--- config.mk ---
export PLATFORM = asap7
export DESIGN_NAME = echo_mix_stage
export DESIGN_NICKNAME = d
export VERILOG_FILES = /design/src/rtl/echo_mix_stage.sv
export SDC_FILE = /design/constraint.sdc
export NUM_CORES = 1
export LEC_CHECK = 0
export BUFFER_PORTS_ARGS = -buffer_cell BUFx2_ASAP7_75t_R
export CELL_PAD_IN_SITES_DETAIL_PLACEMENT = 0
export CELL_PAD_IN_SITES_GLOBAL_PLACEMENT = 1
export CORE_MARGIN = 2
export CORE_UTILIZATION = 49
export CORNER = BC
export DETAILED_ROUTE_END_ITERATION = 8
export GPL_ROUTABILITY_DRIVEN = 0
export GPL_TIMING_DRIVEN = 0
export PLACE_DENSITY_LB_ADDON = 0.05
export SLEW_MARGIN = 25
export SYNTH_ARGS = -nofsm -noshare
export SYNTH_HDL_FRONTEND = slang
export SYNTH_SLANG_ARGS = --single-unit
--- constraint.sdc ---
# times in ps, capacitances in fF
create_clock -name clk50 -period 663 [get_ports clk50]
set_input_delay 132.6 -clock clk50 [delete_from_list [all_inputs] [get_ports clk50]]
set_output_delay 132.6 -clock clk50 [all_outputs]
set_load 5 [all_outputs]
--- src/rtl/echo_mix_stage.sv ---
// echo_mix_stage: pairs dry and delayed samples, scales delayed by gain, sums, emits wet sample.
// Define ECHO_MIX_SAT_EN for saturating sum and sticky sat_flag; otherwise the sum wraps.
module echo_mix_stage #(
  parameter int DATA_W = 16,
  parameter int GAIN_W = 8
) (
  input  logic              clk50,
  input  logic              rst,
  input  logic [DATA_W-1:0] dry_data,
  input  logic              dry_valid,
  output logic              dry_ready,
  input  logic [DATA_W-1:0] dly_data,
  input  logic              dly_valid,
  output logic              dly_ready,
  input  logic [GAIN_W-1:0] gain,
  input  logic              bypass,
  output logic [DATA_W-1:0] mix_data,
  output logic              mix_valid,
  input  logic              mix_ready
`ifdef ECHO_MIX_SAT_EN
  ,
  output logic              sat_flag
`endif
);
  localparam int PW = DATA_W + GAIN_W + 1;
  typedef enum logic [1:0] {COLLECT, MULT, SUM, OUT} state_t;
  state_t state, nstate;
  logic dry_held, dly_held, dry_held_n, dly_held_n, dry_cap, dly_cap, fire;
  logic [DATA_W-1:0] dry_q, dly_q, result;
  logic signed [PW-1:0] dly_x, gain_x;
  logic signed [DATA_W:0] scaled, sum;
`ifdef ECHO_MIX_SAT_EN
  logic clamp;
`endif
  always_comb begin
    dry_cap = dry_valid & dry_ready;
    dly_cap = dly_valid & dly_ready;
    fire = mix_valid & mix_ready;
    dry_held_n = fire ? 1'b0 : dry_held | dry_cap;
    dly_held_n = fire ? 1'b0 : dly_held | dly_cap;
    nstate = COLLECT;
    case (state)
      COLLECT: nstate = (dry_held & dly_held) ? MULT : COLLECT;
      MULT:    nstate = SUM;
      SUM:     nstate = OUT;
      OUT:     nstate = fire ? COLLECT : OUT;
      default: nstate = COLLECT;
    endcase
  end
  // Gain is zero-extended so the product stays signed; PW bits cannot overflow.
  always_comb begin
    dly_x = PW'($signed(dly_q));
    gain_x = PW'({1'b0, gain});
    sum = (DATA_W + 1)'($signed(dry_q)) + scaled;
`ifdef ECHO_MIX_SAT_EN
    clamp = sum[DATA_W] ^ sum[DATA_W-1];
    result = bypass ? dry_q :
             !clamp ? DATA_W'(sum) :
             sum[DATA_W] ? {1'b1, {(DATA_W-1){1'b0}}} : {1'b0, {(DATA_W-1){1'b1}}};
`else
    result = bypass ? dry_q : DATA_W'(sum);
`endif
  end
  always_ff @(posedge clk50) begin
    if (rst) begin
      state <= COLLECT;
      dry_held <= 1'b0;
      dly_held <= 1'b0;
      dry_ready <= 1'b0;
      dly_ready <= 1'b0;
      mix_valid <= 1'b0;
      mix_data <= '0;
      dry_q <= '0;
      dly_q <= '0;
      scaled <= '0;
    end else begin
      state <= nstate;
      dry_held <= dry_held_n;
      dly_held <= dly_held_n;
      dry_ready <= (nstate == COLLECT) & ~dry_held_n;
      dly_ready <= (nstate == COLLECT) & ~dly_held_n;
      mix_valid <= nstate == OUT;
      if (dry_cap) dry_q <= dry_data;
      if (dly_cap) dly_q <= dly_data;
      if (state == MULT) scaled <= (DATA_W + 1)'((dly_x * gain_x) >>> GAIN_W);
      if (state == SUM) mix_data <= result;
    end
  end
`ifdef ECHO_MIX_SAT_EN
  always_ff @(posedge clk50) begin
    if (rst) sat_flag <= 1'b0;
    else if (state == SUM && !bypass && clamp) sat_flag <= 1'b1;
  end
`endif
endmodule

==> results.py, run 1 <==
metrics = {
    "run_status": {
        "outcome": "finished clean",
    },
    "clock_network": {
        "cts_tree": "done",
        "cts.sinks": 71,
        "cts_hold_buf": 0,
        "clock_path_buffers": 2,
        "path_clk_slew_ps": 20,
        "htree_levels": 3,
        "clockRootBuffer": "BUFx4",
        "insertion_delay_ps": 51,
        "cts_resized": 0,
        "numCtsBuffers": 9,
        "post-cts-setup-buffers": 0,
    },
    "worst_setup_path": {
        "cp_max_fo": 10,
        "cp.arrival_ps": 639,
        "rr_worst_depth": 16,
        "cpMaxStageDelayCell": "FAx1",
        "endpoint": "scaled[13]",
        "r2r_slack_ps": 152,
        "path_cells": "BUFx2 > BUFx2 > BUFx2 > AND2x2 > FAx1 > INVx1 > FAx1 > INVx1 > FAx1 > INVx1 > FAx1 > AOI221x1 > AND5x2 > AND4x1 > AOI21x1 > OA211x2 > OR2x6 > OA211x2 > AO211x2 > OA211x2",
        "crit_type": "in2reg",
        "crit_start": "gain[0]",
        "cp-start-kind": "primary input",
        "cp_common_cell": "FAx1",
        "required_ps": 710,
        "r2r_start": "dly_q[4]",
        "end_kind": "register",
        "reg2reg_to": "scaled[13]",
        "critPathMaxStageDelay_ps": 59,
    },
    "grt": {
        "grt_max_degree": 14,
        "grt_first_pass_wirelength_mm": 3.85,
        "grt_pass1_vias": 7617,
        "grt.total_usage": 0.0770,
        "gr-total-overflow": 0,
    },
    "die": {
        "start_util": 0.504,
        "core_um2": 233,
        "die_w_um": 19.5,
        "pin_count": 65,
        "die_height_um": 19.5,
        "rows": 56,
        "dieArea_um2": 379,
    },
    "routing": {
        "drt_iter0_drc": 163,
        "drt_wl_total_mm": 2.38,
        "drt_first_pass_iters": 3,
        "vias": 7918,
        "routedWlPerCell_um": 1.99,
        "via_per_inst": 6.65,
        "drc": 0,
        "ant_nets": 0,
    },
    "sta": {
        "tightestPinTransition_ps": 140,
        "fin_crit_sh": 0.892,
        "max_slew_margin": 0.562,
        "hold_violations": 0,
        "fin_crit_ps": 592,
        "finalClockSkew_ps": 4.57,
        "drv_slew": 0,
        "fmax_mhz": 1690,
        "setup_viol": 0,
        "rsz0062_at_grt": "false",
        "fin_tns_setup_ps": 0,
    },
    "power_and_ir_drop": {
        "clkPwrFrac": 0.209,
        "pwr-share-seq": 0.260,
        "switching_share": 0.392,
        "power.total_mw": 0.726,
        "p_switching_mw": 0.284,
        "ir_drop_mv": 1.67,
        "p_comb_frac": 0.531,
        "internal-power_mw": 0.442,
        "power.density_mw_per_mm2": 5730,
        "leakagePower_nw": 95.2,
    },
    "job": {
        "maxCapViolations": 0,
    },
    "finish": {
        "antenna_cells": 0,
        "post_layout_nonfiller_instances": 1191,
        "layout-drive-gt1-share": 0.450,
        "fillers": 1367,
        "final_area_um2": 127,
        "post-route-util": 0.545,
        "layout.nets": 1215,
        "area_delta_synth_final_pct": 8.21,
    },
    "synthesis": {
        "synth_cell_types": 43,
        "syn_nets": 1148,
        "synth-warning-count": 1,
        "synth-async-reset-ratio": 0,
        "synth_area_per_cell_um2": 0.116,
        "synth_top_cell_by_area": "DFFHQNx1",
        "synth-seq-cells": 71,
        "syn_area_um2": 117,
        "synth_flop_cell": "DFFHQNx1",
        "synth_top_area_frac": 0.177,
        "postSynthCellCount": 1007,
        "ys_seq_area_frac": 0.177,
        "synth_area_leaders": "DFFHQNx1, FAx1, AND2x2, XNOR2x2, INVx1",
    },
    "place": {
        "port_buffers": 56,
        "dp_hpwl_mm": 2.02,
        "postPlaceCellArea_um2": 125,
        "dp.cells": 1175,
    },
    "hold_path": {
        "hold_class": "reg2reg",
        "whs_path_depth": 1,
    },
}
==> state kept, by name, summed over array words and instances (netlist names) <==
signal and cells:
dly_held 1, dly_q 16, dly_ready 1, dry_held 1, dry_q 16, dry_ready 1
mix_data 16, mix_valid 1, scaled 16, state 2
==> logic make-up after synthesis <==
group / Yosys count / synth area share
simple gates: 289 / 0.221
buf+inv: 256 / 0.108
compound gates: 186 / 0.185
fa+ha+maj: 122 / 0.196
xor+xnor: 83 / 0.114
flops: 71 / 0.177
==> synthesized netlist by cell type (2+ instances only) <==
master    instances
AND2x2          124
AND3x1           12
AND4x1            5
AO21x1           46
AO221x1           6
AO22x1            4
AO31x2            3
AOI211x1          7
AOI21x1           7
AOI22x1           2
BUFx2            42
BUFx3             2
DFFHQNx1         71
FAx1             95
INVx1           207
INVx2             2
INVx3             2
MAJx2            27
NAND2x1          70
NOR2x1           18
OA211x2          72
OA21x2           23
OA31x2            2
OAI21x1           7
OAI22x1           2
OR2x2            26
OR3x1            25
OR4x1             3
XNOR2x2          58
XOR2x2           24
==> final cells by class <==
type,count,area [µm²],area share
Inverter,211,9.32,0.0735
Clock buffer,12,1.91,0.0151
Clock inverter,4,0.365,0.00287
Sequential cell,71,20.7,0.163
Buffer,45,3.38,0.0267
Tap cell,112,3.27,0.0258
Multi-Input combinational cell,680,83.8,0.661
Timing Repair Buffer,56,4.08,0.0322
==> worst min-delay path by stage <==
stage,slack (ps),startpoint,endpoint
after global routing,43,mix_data[1],mix_data[1]
final,40,mix_data[9],mix_data[9]
after global placement,40,mix_data[9],mix_data[9]
after CTS,41,mix_data[9],mix_data[9]
after detailed placement,40,mix_data[9],mix_data[9]
after floorplan,39,mix_data[4],mix_data[4]
==> critical path: cells and delay by family <==
kind | cells | cell delay, ps
fa+ha+maj | 4 | 147
simple gates | 4 | 102
compound gates | 6 | 142
buf+inv | 6 | 106
==> power by group through the flow <==
stage          Combinational (mW)  Clock, mW  Sequential [mW]
5_1_grt                     0.405      0.158            0.190
3_3_place_gp                0.387          0            0.195
3_5_place_dp                0.388          0            0.195
4_1_cts                     0.389      0.153            0.189
6_report                    0.386      0.152            0.189
2_1_floorplan               0.352          0            0.194
==> routing by layer <==
metal	global-route usage	wire length (µm)
M3	0.163	1200
M2	0.171	955
M7	0	0
M6	0	0
M4	0.0208	170
M5	0.0160	47
==> layout by cell type (no fill, tap or decap), drive strengths merged, types with 23 or more instances in the layout <==
cell | Yosys | layout
OR2 | 27 | 27
BUF | 45 | 113
AO21 | 46 | 46
OA211 | 72 | 72
AND2 | 124 | 124
DFFHQN | 71 | 71
INV | 211 | 215
MAJ | 27 | 27
XNOR2 | 59 | 59
XOR2 | 24 | 24
NAND2 | 70 | 70
OR3 | 25 | 25
OA21 | 23 | 23
FA | 95 | 95
==> metrics by stage <==
stage / worst slack [ps] / hold WS (ps)
after CTS: 73.6 / 40.7
after global routing: 57.6 / 43.2
after detailed placement: 15.6 / 40.1
final: 71.3 / 40.5
after floorplan: 69.0 / 39.0
after global placement: 12.3 / 40.2
Note: power is estimated with default switching activity, not from simulation.
==> inputs of run 2 (changes only) <==
- CORE_ASPECT_RATIO: not set -> 1.4
- clock period: 663 -> 550 ps (I/O delays scaled with it)
==> run 2 against run 1 <==
Against the previous run: sequential cell count stayed put; combinational power grew 22%; critical path depth decreased by 6; worst hold slack improved by 0.057 ps; worst setup slack lost 54 ps; clock-buffer cell count increased by 3; first-iteration DRC count up 7.4%; largest power group unchanged; clock skew decreased by 1.3 ps; clock power up 31%; wire length decreased by 0.38%.
==> results.py, run 2 (same netlist as run 1, synthesis figures left out) <==
metrics = {
    "power_and_ir_drop": {
        "power.total_mw": 0.896,
        "power.density_mw_per_mm2": 6950,
        "leakagePower_nw": 97.1,
        "ir_drop_mv": 2.21,
    },
    "routing": {
        "drt_first_pass_iters": 4,
        "drt_wl_total_mm": 2.37,
        "routedWlPerCell_um": 1.95,
        "via_per_inst": 6.37,
        "ant_nets": 0,
        "m2Wirelength_um": 850,
        "vias": 7740,
        "drc": 0,
        "wl_m3_mm": 1.36,
        "wl_m4_um": 126,
        "drt_iter0_drc": 175,
    },
    "worst_setup_path": {
        "r2r_slack_ps": 52,
        "end_kind": "register",
        "cpMaxStageDelayCell": "FAx1",
        "required_ps": 591,
        "path_cells": "BUFx2 > BUFx6f > XNOR2x2 > XNOR2x2 > NAND2x1 > FAx1 > FAx1 > INVx1 > FAx1 > XNOR2x2 > OR4x1 > OA211x2 > AOI21x1 > OA31x2",
        "critPathMaxStageDelay_ps": 106,
        "cp_max_fo": 10,
        "cp.arrival_ps": 573,
        "crit_type": "in2reg",
        "cp-start-kind": "primary input",
    },
    "sta": {
        "fin_crit_ps": 533,
        "fin_crit_sh": 0.968,
        "max_slew_margin": 0.569,
        "fmax_mhz": 1880,
        "tightestPinTransition_ps": 138,
        "fin_tns_setup_ps": 0,
        "setup_viol": 0,
        "setup_ws_ps": 17.4,
        "finalClockSkew_ps": 3.27,
        "whs_ps": 40.5,
        "hold_violations": 0,
        "drv_slew": 0,
    },
    "clock_network": {
        "cts_tree": "done",
        "cts.sinks": 71,
        "path_clk_slew_ps": 19,
        "clock_path_buffers": 2,
        "clockRootBuffer": "BUFx4",
        "cts_hold_buf": 0,
        "numCtsBuffers": 9,
        "htree_levels": 3,
        "insertion_delay_ps": 49,
    },
    "finish": {
        "antenna_cells": 0,
        "post-route-util": 0.548,
        "fillers": 1400,
        "layout.nets": 1218,
        "final_common_cell": "INVx1",
        "final_cell_mix": "INVx1, AND2x2, FAx1",
        "post_layout_nonfiller_instances": 1216,
        "area_delta_synth_final_pct": 10.0,
        "final_area_um2": 129,
        "layout-drive-gt1-share": 0.452,
    },
    "place": {
        "postPlaceCellArea_um2": 126,
        "dp_hpwl_mm": 2.05,
        "dp_slack_ps": -52.9,
        "dp.cells": 1197,
        "port_buffers": 56,
    },
    "die": {
        "pin_count": 65,
        "die_w_um": 17.1,
        "die_height_um": 22.3,
        "core_um2": 235,
        "rows": 67,
        "start_util": 0.498,
        "dieArea_um2": 381,
    },
    "grt": {
        "gr-total-overflow": 0,
        "grt_max_degree": 13,
        "grt_first_pass_wirelength_mm": 3.79,
        "grt.total_usage": 0.0772,
        "grt_pass1_vias": 7677,
    },
    "hold_path": {
        "hold_class": "reg2reg",
    },
    "job": {
        "maxCapViolations": 0,
    },
    "run_status": {
        "outcome": "finished clean",
    },
}
run 2: area by class of cell:
cell class                      instances  area [µm²]  area share
Multi-Input combinational cell        680        83.9       0.651
Sequential cell                        71        20.7       0.161
Inverter                              211        9.32      0.0723
Timing Repair Buffer                   59        4.34      0.0337
Buffer                                 45        4.21      0.0327
Tap cell                              134        3.91      0.0303
Clock buffer                           15        2.45      0.0190
Clock inverter                          1       0.102    0.000792
run 2: path summary, 6_finish.rpt:
check / from / to / depth (start not counted)
worst max-delay path: gain[0] / scaled[14] / 14
worst min-delay path: mix_data[4] / mix_data[4] / 1
worst max register to register: dly_q[6] / scaled[13] / 18
worst min register to register: mix_data[4] / mix_data[4] / 1
run 2: where the power goes:
group	switching [mW]	internal (mW)
sequential	0.0130	0.215
clock	0.0797	0.120
combinational	0.245	0.224
total	0.337	0.559
run 2: metal layers:
metal,share of wire,track usage,up-vias
M2,0.36,0.153,4405
M1,-,-,3108
M3,0.57,0.183,203
M6,0,0,0
M5,0.013,0.0131,0
M7,0,0,-
M4,0.053,0.0183,24
run 2: critical path: cells and delay by family:
| kind | cells | cell delay [ps] |
|---|---|---|
| AOI/OAI and AO/OA | 3 | 59 |
| buffers and inverters | 3 | 47 |
| xor gates and xnor gates | 3 | 88 |
| and+or+nand+nor | 2 | 38 |
| adders and majority gates | 3 | 225 |
run 2: timing repair:
item	CTS	global route
setup buffers	0	3
gates resized for setup	0	4
endpoints found under the hold margin	0	0
endpoints found under the setup margin	0	6
==> inputs of run 3 (changes only) <==
- ABC_AREA: not set -> 1
- CORE_UTILIZATION: 49 -> 48
==> run 3 against run 2 <==
Against the previous run: total power up 2.8%; design area is 0.71% lower; cell count up 4.4%; sequential power about the same; non-clock buffer count grew 6; fmax increased by 1.8%; die area is 1.8% higher; clock power is 17% lower; register-to-register slack better by 28 ps.
==> results.py, run 3 <==
metrics = {
    "run_status": {
        "outcome": "finished clean",
    },
    "power_and_ir_drop": {
        "leakagePower_nw": 89.0,
        "power.density_mw_per_mm2": 7200,
        "ir_drop_mv": 1.69,
    },
    "clock_network": {
        "cts_tree": "done",
        "htree_levels": 3,
        "cts_resized": 0,
        "clock_path_buffers": 2,
        "insertion_delay_ps": 49,
        "numCtsBuffers": 9,
        "clockRootBuffer": "BUFx4",
        "path_clk_slew_ps": 19,
        "cts.sinks": 71,
    },
    "finish": {
        "final_cell_mix": "INVx1, NOR2x1, BUFx2",
        "area_delta_synth_final_pct": 9.08,
        "final_common_cell": "INVx1",
        "layout.nets": 1272,
        "antenna_cells": 0,
        "final_area_um2": 128,
        "layout-drive-gt1-share": 0.286,
    },
    "grt": {
        "gr-total-overflow": 0,
        "grt.total_usage": 0.0773,
        "grt_first_pass_wirelength_mm": 3.85,
        "grt_pass1_vias": 7792,
        "grt_max_degree": 13,
    },
    "synthesis": {
        "synthAdderAreaFrac": 0.169,
        "syn_area_um2": 117,
        "synth_area_per_cell_um2": 0.111,
        "synth_top_cell_by_area": "DFFHQNx1",
        "synth_most_common_cell": "INVx1",
        "yosys-top-cells-count": "INVx1, NOR2x1, FAx1",
        "synth-seq-cells": 71,
        "synth-async-reset-ratio": 0,
        "synth_top_area_frac": 0.176,
        "synthXorXnorAreaFrac": 0.107,
        "syn_nets": 1197,
        "synth-simple-area-share": 0.230,
        "synth_cell_types": 34,
        "synth_area_leaders": "DFFHQNx1, FAx1, NOR2x1, INVx1, XOR2x2",
        "postSynthCellCount": 1056,
        "synth_compound_area_frac": 0.196,
        "ys_seq_area_frac": 0.176,
        "synth_flop_cell": "DFFHQNx1",
        "synth_comb_area_leader": "simple AND/OR/NAND/NOR gates",
        "synth-warning-count": 1,
    },
    "sta": {
        "tightestPinTransition_ps": 103,
        "finalClockSkew_ps": 3.53,
        "fmax_mhz": 1910,
        "setup_viol": 0,
        "drv_slew": 0,
        "fin_crit_ps": 523,
        "hold_violations": 0,
        "max_slew_margin": 0.678,
        "fin_tns_setup_ps": 0,
        "rsz0062_at_grt": "false",
        "fin_crit_sh": 0.951,
    },
    "worst_setup_path": {
        "endpoint": "scaled[15]",
        "rr_worst_depth": 18,
        "r2r_slack_ps": 80,
        "crit_start": "gain[2]",
        "reg2reg_to": "scaled[14]",
        "required_ps": 590,
        "cp_max_fo": 10,
        "r2r_start": "dly_q[15]",
        "cp.arrival_ps": 563,
        "cp-start-kind": "primary input",
        "end_kind": "register",
        "crit_type": "in2reg",
    },
    "hold_path": {
        "whs_path_depth": 1,
        "hold_class": "reg2reg",
    },
    "place": {
        "postPlaceCellArea_um2": 126,
        "port_buffers": 62,
        "dp_hpwl_mm": 2.09,
    },
    "die": {
        "die_w_um": 17.2,
        "rows": 67,
        "die_height_um": 22.5,
        "start_util": 0.494,
        "pin_count": 65,
        "dieArea_um2": 387,
        "core_um2": 237,
    },
    "routing": {
        "vias": 7751,
        "drt_wl_total_mm": 2.37,
        "ant_nets": 0,
        "drt_first_pass_iters": 4,
        "drt_iter0_drc": 189,
        "via_per_inst": 6.10,
        "routedWlPerCell_um": 1.87,
        "drc": 0,
    },
    "job": {
        "maxCapViolations": 0,
    },
}
-- run 3: cell count changes after synthesis, sizes merged, moves of 24 or more --
cell,delta
AOI21,+37
OA211,-28
NOR2,+131
INV,+34
AO21,+32
MAJ,-24
XNOR2,-37
AND2,-82
XOR2,+32
-- run 3: how the worst min path moves through the flow --
| stage | startpoint | end | slack, ps |
|---|---|---|---|
| after floorplan | mix_data[6] | mix_data[6] | 41 |
| after global placement | mix_data[6] | mix_data[6] | 43 |
| after detailed placement | mix_data[6] | mix_data[6] | 43 |
| after CTS | mix_data[6] | mix_data[6] | 43 |
| after global routing | mix_data[6] | mix_data[6] | 46 |
| final | mix_data[6] | mix_data[6] | 43 |
-- run 3: logic make-up after synthesis --
logic type | after synthesis
AOI/OAI and AO/OA | 216
adders and majority gates | 98
and+or+nand+nor | 302
buffers and inverters | 291
xor gates and xnor gates | 78
DFF | 71
-- run 3: report_power, final --
group | internal (mW) | total (mW) | switching (mW)
Clock | 0.0853 | 0.165 | 0.0796
Sequential | 0.214 | 0.225 | 0.0110
Combinational | 0.240 | 0.531 | 0.291
-- run 3: metal layers --
layer	track usage	wire (µm)	up-vias
M6	0	0	0
M3	0.189	1390	230
M1	-	-	3140
M2	0.145	808	4347
M5	0.0168	53	0
M4	0.0172	124	34
M7	0	0	-
-- run 3: final cells by class --
cell class                 count  area (µm²)
clock inverter                 3       0.248
fill                        1452         109
multi-input combinational    694        82.3
sequential                    71        20.7
inverter                     245        10.8
timing repair buffer          64        4.69
buffer                        46        3.51
clock buffer                  13        1.78
tap                          134        3.91
-- run 3: critical path, stage by stage --
cell	delay [ps]
BUFx2	19
INVx1	25
BUFx2	36
NOR2x1	19
FAx1	33
INVx1	13
FAx1	30
INVx1	13
FAx1	29
INVx1	14
FAx1	58
NOR2x1	25
AO21x1	21
AO21x1	20
INVx1	16
NAND2x2	9
AOI21x1	21
OAI21x1	14
OR2x2	19
AOI21x1	8
-- run 3: metrics by stage --
| step | utilization | setup slack [ps] | cells | hold WS (ps) | power [mW] |
|---|---|---|---|---|---|
| after floorplan | - | 6.76 | 1056 | 40.8 | 0.716 |
| after global placement | 0.530 | -45.2 | 1252 | 42.5 | 0.763 |
| after detailed placement | 0.530 | -47.3 | 1252 | 42.5 | 0.766 |
| after CTS | 0.539 | 10.2 | 1268 | 42.9 | 0.926 |
| after global routing | 0.539 | 9.09 | 1270 | 46.2 | 0.957 |
| final | 0.539 | 26.7 | 1270 | 43.2 | 0.921 |
-- run 3: repair_timing --
| action | 4_1_cts | 5_1_grt |
|---|---|---|
| setup buffers | 0 | 2 |
| setup endpoints to repair | 0 | 2 |
| hold buffers | 0 | 0 |
